`config.mk`:
```
export PLATFORM = ihp-sg13g2
export DESIGN_NAME = mem_stage_ctrl
export DESIGN_NICKNAME = d
export VERILOG_FILES = /design/src/rtl/mem_stage_ctrl.sv
export SDC_FILE = /design/constraint.sdc
export NUM_CORES = 1
export LEC_CHECK = 0
export BUFFER_PORTS_ARGS = -buffer_cell sg13g2_buf_2
export CORE_ASPECT_RATIO = 0.5
export CORE_MARGIN = 20
export CORE_UTILIZATION = 50
export DETAILED_ROUTE_END_ITERATION = 16
export GPL_ROUTABILITY_DRIVEN = 0
export PLACE_DENSITY_LB_ADDON = 0.05
export SLEW_MARGIN = 40
export SYNTH_ARGS = -nofsm -noshare
export SYNTH_HDL_FRONTEND = slang
export SYNTH_SLANG_ARGS = --single-unit
```
`constraint.sdc`:
```
create_clock -name clk -period 4.44 [get_ports clk]
set_input_delay 0.222 -clock clk [delete_from_list [all_inputs] [get_ports clk]]
set_output_delay 0.222 -clock clk [all_outputs]
set_load 0.02 [all_outputs]
```
`src/rtl/mem_stage_ctrl.sv`:
```
// mem_stage_ctrl
//   MEM stage of the 5-stage pipeline, directly downstream of the EX/MEM
//   register. Loads and stores are issued to a multi-cycle data memory over a
//   req/ack handshake. While an access is outstanding the stage stalls the
//   pipeline. The write-back result, destination and control go into the
//   MEM/WB outputs.
//
//   Ports
//     clk, rst                 rising-edge clock, async active-high reset
//     ex_valid                 EX/MEM holds a real instruction (0 = bubble)
//     alu_res, store_data      ALU result / memory address, store data
//     nxt_pc                   PC+1, link value for jal
//     mem_read, mem_write      load / store (store wins if both are set)
//     reg_write, jal, halt     write-back control, link select, halt marker
//     dst                      destination register
//     dmem_req/we/addr/wdata   request side of the data-memory handshake
//     dmem_ack, dmem_rdata     completion strobe and load data (same cycle)
//     stall                    combinational hold for EX/MEM and upstream
//     wb_valid, wb_reg_write,
//     wb_dst, wb_data, wb_halt MEM/WB register outputs
//     mem_err                  sticky access-timeout flag
//
//   TIMEOUT is the number of BUSY cycles without an ack that the stage
//   tolerates before it declares an error. The legal range is 1..255.
//
//   state  | meaning
//   -------+------------------------------------------------------------
//   IDLE   | no access outstanding; non-memory ops pass in one cycle
//   BUSY   | request on dmem, waiting for ack; address/data held stable
//   ERR    | ack never came; pipeline frozen until reset
//   HALTED | a valid halt reached MEM/WB; pipeline frozen until reset

module mem_stage_ctrl #(
  parameter int unsigned TIMEOUT = 255
) (
  input  logic        clk,
  input  logic        rst,
  input  logic        ex_valid,
  input  logic [15:0] alu_res,
  input  logic [15:0] store_data,
  input  logic [15:0] nxt_pc,
  input  logic        mem_read,
  input  logic        mem_write,
  input  logic        reg_write,
  input  logic        jal,
  input  logic        halt,
  input  logic [4:0]  dst,
  output logic        dmem_req,
  output logic        dmem_we,
  output logic [15:0] dmem_addr,
  output logic [15:0] dmem_wdata,
  input  logic        dmem_ack,
  input  logic [15:0] dmem_rdata,
  output logic        stall,
  output logic        wb_valid,
  output logic        wb_reg_write,
  output logic [4:0]  wb_dst,
  output logic [15:0] wb_data,
  output logic        wb_halt,
  output logic        mem_err
);

  typedef enum logic [1:0] {
    IDLE   = 2'd0,
    BUSY   = 2'd1,
    ERR    = 2'd2,
    HALTED = 2'd3
  } state_t;

  localparam logic [7:0] TIMEOUT_CNT = 8'(TIMEOUT);

  state_t      state_q, state_d;
  logic [7:0]  cnt_q, cnt_d, cnt_inc;
  logic        memop;
  logic        halt_in;
  logic        stall_int;
  logic        capture;
  logic        latch_req;
  logic [15:0] wb_data_d;

  assign memop   = ex_valid & (mem_read | mem_write);
  assign halt_in = ex_valid & halt;
  assign cnt_inc = cnt_q + 8'd1;

  always_comb begin
    state_d   = state_q;
    cnt_d     = cnt_q;
    stall_int = 1'b0;
    capture   = 1'b0;
    latch_req = 1'b0;
    case (state_q)
      IDLE: begin
        if (memop) begin
          stall_int = 1'b1;
          latch_req = 1'b1;
          cnt_d     = 8'd0;
          state_d   = BUSY;
        end else begin
          capture = 1'b1;
          if (halt_in) state_d = HALTED;
        end
      end
      BUSY: begin
        // An ack arriving on the last allowed cycle still completes normally.
        if (dmem_ack) begin
          capture = 1'b1;
          cnt_d   = 8'd0;
          state_d = halt_in ? HALTED : IDLE;
        end else begin
          stall_int = 1'b1;
          cnt_d     = cnt_inc;
          if (cnt_inc == TIMEOUT_CNT) state_d = ERR;
        end
      end
      ERR:     stall_int = 1'b1;
      HALTED:  stall_int = 1'b1;
      default: state_d   = IDLE;
    endcase
  end

  // Reset has to clear stall immediately even when a memop is presented,
  // so the combinational stall is also gated by the reset pin.
  assign stall = stall_int & ~rst;

  assign dmem_req = (state_q == BUSY);
  assign mem_err  = (state_q == ERR);

  always_ff @(posedge clk or posedge rst) begin
    if (rst) begin
      state_q <= IDLE;
      cnt_q   <= 8'd0;
    end else begin
      state_q <= state_d;
      cnt_q   <= cnt_d;
    end
  end

  always_ff @(posedge clk or posedge rst) begin
    if (rst) begin
      dmem_we    <= 1'b0;
      dmem_addr  <= 16'd0;
      dmem_wdata <= 16'd0;
    end else if (latch_req) begin
      dmem_we    <= mem_write;
      dmem_addr  <= alu_res;
      dmem_wdata <= store_data;
    end
  end

  always_comb begin
    wb_data_d = alu_res;
    if (jal)                        wb_data_d = nxt_pc;
    else if (mem_read & ~mem_write) wb_data_d = dmem_rdata;
  end

  // Stalled edges load a bubble. In HALTED the last values are held so the
  // halt marker stays visible to WB.
  always_ff @(posedge clk or posedge rst) begin
    if (rst) begin
      wb_valid     <= 1'b0;
      wb_reg_write <= 1'b0;
      wb_dst       <= 5'd0;
      wb_data      <= 16'd0;
      wb_halt      <= 1'b0;
    end else if (capture) begin
      wb_valid     <= ex_valid;
      wb_reg_write <= ex_valid & reg_write & ~mem_write;
      wb_dst       <= dst;
      wb_data      <= wb_data_d;
      wb_halt      <= halt_in;
    end else if (state_q != HALTED) begin
      wb_valid     <= 1'b0;
      wb_reg_write <= 1'b0;
      wb_halt      <= 1'b0;
    end
  end

endmodule
```
==> run metrics, run 1 <==
status=complete, but fails checks; failing checks=fanout limit; initial DRC count=110; Most used DFF post-synth=dfrbpq_1; DP Wirelength=10400 um; Worst path max stage delay=0.25 ns; WL final=12800 um; DIE WIDTH=192 um; die outline area=22300 um^2; I/O pin count=138; via/cell ratio=5.62; Worst Hold Class=in2reg; htree depth=4; Clock Pin Slew Worst Setup and Hold Paths=0.03 ns; Critical Path Stages=6; fmax=0.604 GHz; Worst-Margin Slew=0.237 ns; via count=2348; Cell Area, Placed=6970 um^2; R2R setup slack=2.85 ns; Antenna diodes=0; syn_nets=317; hold_buf cts=0; RSZ-0062 raised after global routing=no; mapped cell area=5790 um^2; clock sinks=67; worst slack, placed=2.83 ns; num tapcells=0; area of the multi-input gates=2230 um^2; GRT Resource Usage Total=0.0771; commonest non-fill, non-tap cell in the layout=buf_2; maximum VDD drop=1.67 mV; Fill cells=477; P&R area growth vs syn=34.6%; vias in the first global route=2688; Worst-Skew Late Latency=0.29 ns; die height=116 um; Cell variety after synth=28; critical-path cell list=buf_1, nor2b_1, a221oi_1, buf_1, nor2_1, buf_2; WP data required=4.22 ns; Final min period=1.65 ns; Clock Skews=0.00594 ns; share of cells above drive strength 1=0.404; largest net degree at the start of global routing=17; PortBufs=137; Root Driver=buf_8; Slew headroom=0.905; Final period util=0.373; antenna violations before repair=0; number of routed nets with antenna violations=0; yosys synthesis warning count=1; R2R cell count=6; DR pass1 iterations=4; clk buf depth=2; Layout Nets=485; CP Launch Type=flip-flop; end-of-flow core utilization=0.715; max-fanout violation count=1; setup_tns=0 ns; CTS resizes=0; Worst path most repeated cell=buf_1; CTS buffer count=17; hold path depth=2; critical path type=reg2out; CP Capture Type=output pin; most frequent cells in the layout=137 x buf_2, 73 x mux2_1, 67 x dfrbpq_1; CTS tree=built; Design Area, Final=7790 um^2; Final WS setup=2.79 ns; FF/Latch Area=3280 um^2; # rows=19; max_cap viols=0; Hold WS=0.117 ns; post-synthesis register bit count=67; DR WL/cell=30.7 um; Syn Inst Count=239; power per cell area=224 nW/um^2; Hold Fails Final Rpt=0; Arrival @ worst endpoint=1.43 ns; total grt overflow=0; DRC=0; Leak Pwr=262 nW; worst path buffer plus inverter count=3; Seq/Total Area, Yosys=0.567; core region area=10900 um^2; Slowest cell on crit path=dfrbpq_1; cell family with most CP delay=buffers and inverters; Post-CTS Setup Bufs=0; first-pass GRT wire length=19000 um; final setup fails=0; CP max FO=8; Syn Area/Cell=24.2 um^2; initial core utilization=0.531; final-report max-slew violation count=0
kinds of logic after synthesis:
family	count (synthesis)	synth area share
AO/OA/AOI/OAI	26	0.0429
buffers and inverters	19	0.0476
flip-flops	67	0.567
multiplexers	86	0.274
AND/OR/NAND/NOR	41	0.0689
stage by stage:
step           cells  total power, mW
2_1_floorplan    239            0.926
3_5_place_dp     388            0.985
6_report         418             1.75
4_1_cts          418             1.76
3_3_place_gp     388            0.982
5_1_grt          418             1.79
cell usage after synthesis, types with 2 or more instances:
cell type	number	area share
buf_8	7	0.029
o21ai_1	15	0.024
nand4_1	2	0.0038
and3_1	2	0.0044
inv_1	5	0.0047
or3_1	4	0.0088
mux2_2	13	0.045
nor2b_1	4	0.0063
mux2_1	73	0.23
dfrbpq_1	67	0.57
a22oi_1	2	0.0037
nand2_1	10	0.013
buf_4	4	0.010
a21oi_1	7	0.011
and4_1	2	0.0050
buf_2	2	0.0031
nand3_1	7	0.011
nor2_1	3	0.0038
layout make-up:
| class | count | share of cell area |
|---|---|---|
| Timing Repair Buffer | 163 | 0.184 |
| Clock inverter | 13 | 0.00908 |
| Sequential cell | 67 | 0.421 |
| Multi-Input combinational cell | 153 | 0.286 |
| Inverter | 5 | 0.00349 |
| Clock buffer | 17 | 0.0962 |
report_power, final:
part | total [mW] | switching (mW) | internal (mW)
sequential | 0.856 | 0.0110 | 0.845
clock | 0.770 | 0.223 | 0.547
combinational | 0.122 | 0.0561 | 0.0656
total | 1.75 | 0.290 | 1.46
final timing paths:
kind	startpoint	to
hold reg to reg	wb_reg_write	wb_reg_write
setup / recovery	state_q[0]	stall
max in group asynchronous	rst	dmem_wdata[11]
min in group asynchronous	rst	dmem_addr[2]
setup reg to reg	state_q[0]	wb_data[6]
hold / removal	store_data[10]	dmem_wdata[10]
per-layer routing:
metal	routed length, um	up-vias	share of wire	GRT usage
Metal3	5680	25	0.44	0.123
Metal2	7020	1059	0.55	0.192
Metal5	0	-	0	0
Metal4	127	0	0.0099	0
Metal1	-	1264	-	-
flip-flops by register name, indices dropped and copies added (netlist names):
register	flops
wb_data	16
cnt_q	8
dmem_addr	16
wb_halt	1
wb_dst	5
wb_reg_write	1
state_q	2
dmem_we	1
dmem_wdata	16
wb_valid	1
No activity file was read; power rests on OpenSTA's default activity.
==> inputs of run 2 (changes only) <==
clock period = 1.59 ns   (was 4.44 ns; I/O delays follow)
==> run 2 against run 1 <==
Effect of this change:
- the flow still finishes with violations (fanout limit)
- combinational power rose to 3.4 times the previous value
- sequential share of layout area decreased by 3.5 points
- clock power rose to 2.8 times the previous value
- clock skew fell by 0.00071 ns
- power rose to 2.8 times the previous value
- non-clock buffer count grew 45
- die area stayed put
- cell count grew 11%
- cell area increased by 9.1%
- via count up 12%
- largest cell class unchanged
- largest power group unchanged
==> run metrics, run 2 (same netlist as run 1, synthesis figures left out) <==
Hold Fails Final Rpt=0 (unchanged); hold_buf cts=40 (+40); I/O pin count=138 (unchanged); Final min period=1.43 ns; end-of-flow core utilization=0.780 (+0.0648); CTS buffer count=17 (unchanged); final-report max-slew violation count=0 (unchanged); num tapcells=0 (unchanged); clock sinks=67 (unchanged); vias in the first global route=2759 (+2.6%); fmax=0.700 GHz; Net Sw Power=0.834 mW (+190%); most frequent cells in the layout=146 x buf_2, 73 x mux2_1, 67 x dfrbpq_1; Layout Nets=530 (+9.3%); Post-Layout Cell Count=463 (+11%); initial DRC count=207 (+88%); internal power=4.12 mW (+180%); initial core utilization=0.531 (unchanged); WP data required=1.51 ns (-2.71 ns); max_cap viols=0 (unchanged); maximum VDD drop=8.98 mV (+440%); CP Capture Type=output pin; Antenna diodes=0 (unchanged); Inst Count DP=393 (+1.3%); Arrival @ worst endpoint=1.35 ns (-0.08 ns); die outline area=22300 um^2 (unchanged); Cell Area, Placed=7030 um^2 (+0.75%); via/cell ratio=5.67 (+0.89%); Clock Skews=0.00523 ns (-0.000710 ns); GRT Resource Usage Total=0.0875 (+0.0104); Flop pwr share=0.483 (-0.007); Slew headroom=0.848 (-0.0577); Worst-Margin Slew=0.382 ns (+0.145 ns); htree depth=4 (unchanged); commonest non-fill, non-tap cell in the layout=buf_2; Design Area, Final=8500 um^2 (+9.1%); power per cell area=583 nW/um^2 (+160%); CP max FO=7 (-1); DRC=0 (unchanged); core region area=10900 um^2 (unchanged); WL final=14500 um (+13%); worst slack, placed=0.325 ns (-2.50 ns); final setup fails=0 (unchanged); Sw Ratio=0.168 (+0.00235); Post-CTS Setup Bufs=0 (unchanged); die height=116 um (unchanged); share of cells above drive strength 1=0.384 (-0.0199); DR WL/cell=31.4 um (+2.2%); CTS resizes=0 (unchanged); Leak Pwr=239 nW (-8.8%); RSZ-0062 raised after global routing=no; P&R area growth vs syn=46.8%; Clock Pin Slew Worst Setup and Hold Paths=0.03 ns (about the same); Final WS setup=0.162 ns (-2.62 ns); total grt overflow=0 (unchanged); status=complete, but fails checks; DIE WIDTH=192 um (unchanged); # rows=19 (unchanged); Top Registers=dmem_addr: 16 flops, dmem_wdata: 16 flops, wb_data: 16 flops; power share of the combinational group=0.084 (+0.014); clock share of power=0.434 (-0.007); CTS tree=built; Worst Hold Class=in2reg; failing checks=fanout limit; PortBufs=137 (unchanged); Worst-Skew Late Latency=0.29 ns (about the same); Final period util=0.898; critical path type=reg2out; clk buf depth=2 (unchanged); CP Launch Type=flip-flop; number of routed nets with antenna violations=0 (unchanged); setup_tns=0 ns (unchanged); first-pass GRT wire length=21200 um (+11%); DR pass1 iterations=4 (unchanged); Root Driver=buf_8; largest net degree at the start of global routing=17 (unchanged); DP Wirelength=10300 um (-0.97%); antenna violations before repair=0 (unchanged); via count=2624 (+12%); max-fanout violation count=1 (unchanged)
==> run 2: worst paths after layout <==
path,startpoint,to,slack [ns],cells after the start
worst max register to register,state_q[0],wb_halt,0.25,5
worst min-delay path,ex_valid,wb_valid,0.01,3
min in group asynchronous,rst,wb_data[2],0.12,2
worst max-delay path,state_q[0],stall,0.16,5
max in group asynchronous,rst,dmem_we,0.84,5
worst min register to register,wb_halt,wb_halt,0.29,2
==> run 2: per-layer routing <==
metal / GRT usage / routed length (um) / share of wire
Metal2: 0.228 / 8080 / 0.56
Metal3: 0.132 / 6210 / 0.43
Metal4: 0.000596 / 232 / 0.016
Metal5: 0 / 0 / 0
==> run 2: worst max-delay path: stages, from the launching register on <==
cell      delay [ns]
dfrbpq_1        0.23
nor2b_1         0.07
a221oi_1        0.34
buf_1           0.24
nor2_1          0.06
buf_2           0.11
==> run 2: layout make-up <==
type | count | area [um^2]
flip-flops and latches | 67 | 3280
fillers | 396 | 2400
multi-input cells | 153 | 2230
repair buffers | 208 | 2140
clock buffers | 17 | 749
clock inverters | 13 | 70.8
inverters | 5 | 27.2
==> run 2: power by group through the flow <==
| stage | combinational, mW | sequential [mW] | clock, mW |
|---|---|---|---|
| final | 0.415 | 2.39 | 2.15 |
| after global placement | 0.344 | 2.41 | 0 |
| after CTS | 0.411 | 2.39 | 2.18 |
| after global routing | 0.441 | 2.40 | 2.24 |
| after detailed placement | 0.350 | 2.41 | 0 |
| after floorplan | 0.133 | 2.45 | 0 |
==> run 2: metrics by stage <==
stage	power, mW	hold slack [ns]
3_3_place_gp	2.75	0.268
6_report	4.96	0.0130
3_5_place_dp	2.76	0.269
4_1_cts	4.98	0.00906
5_1_grt	5.08	0.0126
2_1_floorplan	2.59	0.176
==> inputs of run 3 (changes only) <==
CORE_MARGIN = default   (was 20)
==> run 3 against run 2 <==
Effect of this change:
- sequential power about the same
- via count down 0.23%
- clock skew down 0.00098 ns
- the run still ends with fanout limit unresolved
- routed wire length down 5.8%
- cell area down 0.19%
- critical path depth up 1
- first-iteration DRC count up 2.4%
- clock-buffer cell count unchanged
- global-route usage about the same
- combinational power down 1%
- highest routed layer is now Metal5
- largest cell class unchanged
- register-to-register slack worse by 0.02 ns
==> run metrics, run 3 (same netlist as run 1, synthesis figures left out) <==
CP Launch Type=flip-flop; total grt overflow=0 (unchanged); maximum VDD drop=9.86 mV (+9.8%); power share of the combinational group=0.083 (about the same); number of routed nets with antenna violations=0 (unchanged); final-report max-slew violation count=0 (unchanged); Layout Nets=529 (-0.19%); CTS resizes=0 (unchanged); DP Wirelength=9970 um (-3.3%); Hold Fails Final Rpt=0 (unchanged); DIE WIDTH=187 um (-2.6%); R2R setup slack=0.23 ns (-0.02 ns); GRT Resource Usage Total=0.0879 (+0.000440); hold path startpoint=ex_valid; Net Sw Power=0.815 mW (-2.2%); Top Registers=dmem_addr: 16 flops, dmem_wdata: 16 flops, wb_data: 16 flops; internal power=4.12 mW (about the same); Arrival @ worst endpoint=1.53 ns (+0.18 ns); CTS buffer count=17 (unchanged); power per cell area=582 nW/um^2 (-0.22%); htree depth=4 (unchanged); num tapcells=0 (unchanged); clk buf depth=2 (unchanged); DR pass1 iterations=4 (unchanged); setup_tns=0 ns (unchanged); max-fanout violation count=1 (unchanged); DR WL/cell=29.6 um (-5.6%); WL final=13700 um (-5.8%); Worst-Skew Late Latency=0.29 ns (about the same); CTS tree=built; # rows=19 (unchanged); Final period util=0.855 (-0.0429); share of cells above drive strength 1=0.374 (-0.00999); WP data required=1.76 ns (+0.25 ns); Slowest cell on crit path=dlygate4sd3_1; Worst path max stage delay=0.39 ns (+0.05 ns); Fill cells=401 (+1.3%); FF/Latch Area=3280 um^2 (unchanged); die height=111 um (-4.3%); via count=2618 (-0.23%); Root Driver=buf_8; first-pass GRT wire length=20400 um (-3.5%); PortBufs=137 (unchanged); area of the multi-input gates=2230 um^2 (unchanged); Antenna diodes=0 (unchanged); vias in the first global route=2855 (+3.5%); Clock Pin Slew Worst Setup and Hold Paths=0.03 ns (about the same); Design Area, Final=8480 um^2 (-0.19%); critical-path cell list=nor2b_1, a221oi_1, buf_1, nand3_1, dlygate4sd3_1, nand2_1; core region area=10900 um^2 (unchanged); clock sinks=67 (unchanged); Hold Crit Endpoint=wb_valid; Final WS setup=0.230 ns (+0.0683 ns); antenna violations before repair=0 (unchanged); final setup fails=0 (unchanged); Post-CTS Setup Bufs=0 (unchanged); CP max FO=8 (+1); RR Endpoint=wb_halt; initial core utilization=0.531 (unchanged); Sw Ratio=0.165 (-0.00309); Clock Skews=0.00424 ns (-0.000985 ns); Leak Pwr=239 nW (about the same); via/cell ratio=5.67 (about the same); end-of-flow core utilization=0.779 (-0.00150); critical path type=reg2reg; hold_buf cts=40 (unchanged); Flop pwr share=0.484 (about the same); P&R area growth vs syn=46.5%; Worst Hold Class=in2reg; Final min period=1.36 ns (-0.0683 ns); largest net degree at the start of global routing=17 (unchanged); DRC=0 (unchanged); clock share of power=0.433 (about the same); die outline area=20800 um^2 (-6.8%); cell family with most CP delay=buffers and inverters; hold path depth=3 (unchanged); most frequent cells in the layout=141 x buf_2, 73 x mux2_1, 67 x dfrbpq_1; worst path buffer plus inverter count=2 (unchanged); CP Capture Type=flip-flop; Slew headroom=0.894 (+0.0462); RSZ-0062 raised after global routing=no; initial DRC count=212 (+2.4%); max_cap viols=0 (unchanged); r2r startpoint=state_q[0]; worst slack, placed=0.298 ns (-0.0270 ns); fmax=0.735 GHz (+5.0%); failing checks=fanout limit; Cell Area, Placed=7010 um^2 (-0.23%); Worst-Margin Slew=0.266 ns (-0.116 ns); commonest non-fill, non-tap cell in the layout=buf_2; I/O pin count=138 (unchanged); R2R cell count=6 (+1); status=complete, but fails checks
[run 3: changes by cell type in the layout (fill, tap and decap cells not counted), sizes merged]
| cell | before | now |
|---|---|---|
| buf | 185 | 184 |
[run 3: worst reg2reg max path, delay by kind of cell, from the launching register on]
| kind | cells | stage delay (ns) |
|---|---|---|
| compound gates | 1 | 0.17 |
| buf+inv | 2 | 0.61 |
| flops | 1 | 0.24 |
| simple gates | 3 | 0.22 |
[run 3: layout make-up]
cell class | count | share of cell area
Timing Repair Buffer | 207 | 0.250
Sequential cell | 67 | 0.387
Clock inverter | 13 | 0.00834
Clock buffer | 17 | 0.0883
Inverter | 5 | 0.00321
Multi-Input combinational cell | 153 | 0.263
[run 3: how the worst max path moves through the flow]
stage,startpoint,to,slack [ns],cells past startpoint
global route,state_q[0],wb_halt,0.14,6
global placement,mem_write,wb_data[7],0.37,6
floorplan,rst,cnt_q[0],0.13,1
detailed placement,state_q[0],cnt_q[2],0.30,6
CTS,state_q[0],wb_halt,0.24,6
finish,state_q[0],wb_halt,0.23,6
[run 3: power by group through the flow]
stage	logic (mW)	registers [mW]	clock network [mW]
floorplan	0.133	2.45	0
global placement	0.340	2.41	0
detailed placement	0.347	2.41	0
CTS	0.408	2.39	2.17
global route	0.437	2.40	2.24
finish	0.409	2.39	2.14
[run 3: per-stage QoR]
step | hold WS [ns] | total power [mW] | instances
finish | 0.00749 | 4.94 | 462
global route | 0.0182 | 5.07 | 462
CTS | 0.00171 | 4.97 | 462
detailed placement | 0.271 | 2.75 | 392
global placement | 0.267 | 2.75 | 392
floorplan | 0.176 | 2.59 | 239
[run 3: metal layers]
layer | global-route usage | part of all wire | routed length (um)
Metal2 | 0.234 | 0.56 | 7640
Metal5 | 0 | 0.0012 | 17
Metal3 | 0.129 | 0.42 | 5790
Metal4 | 0 | 0.018 | 240
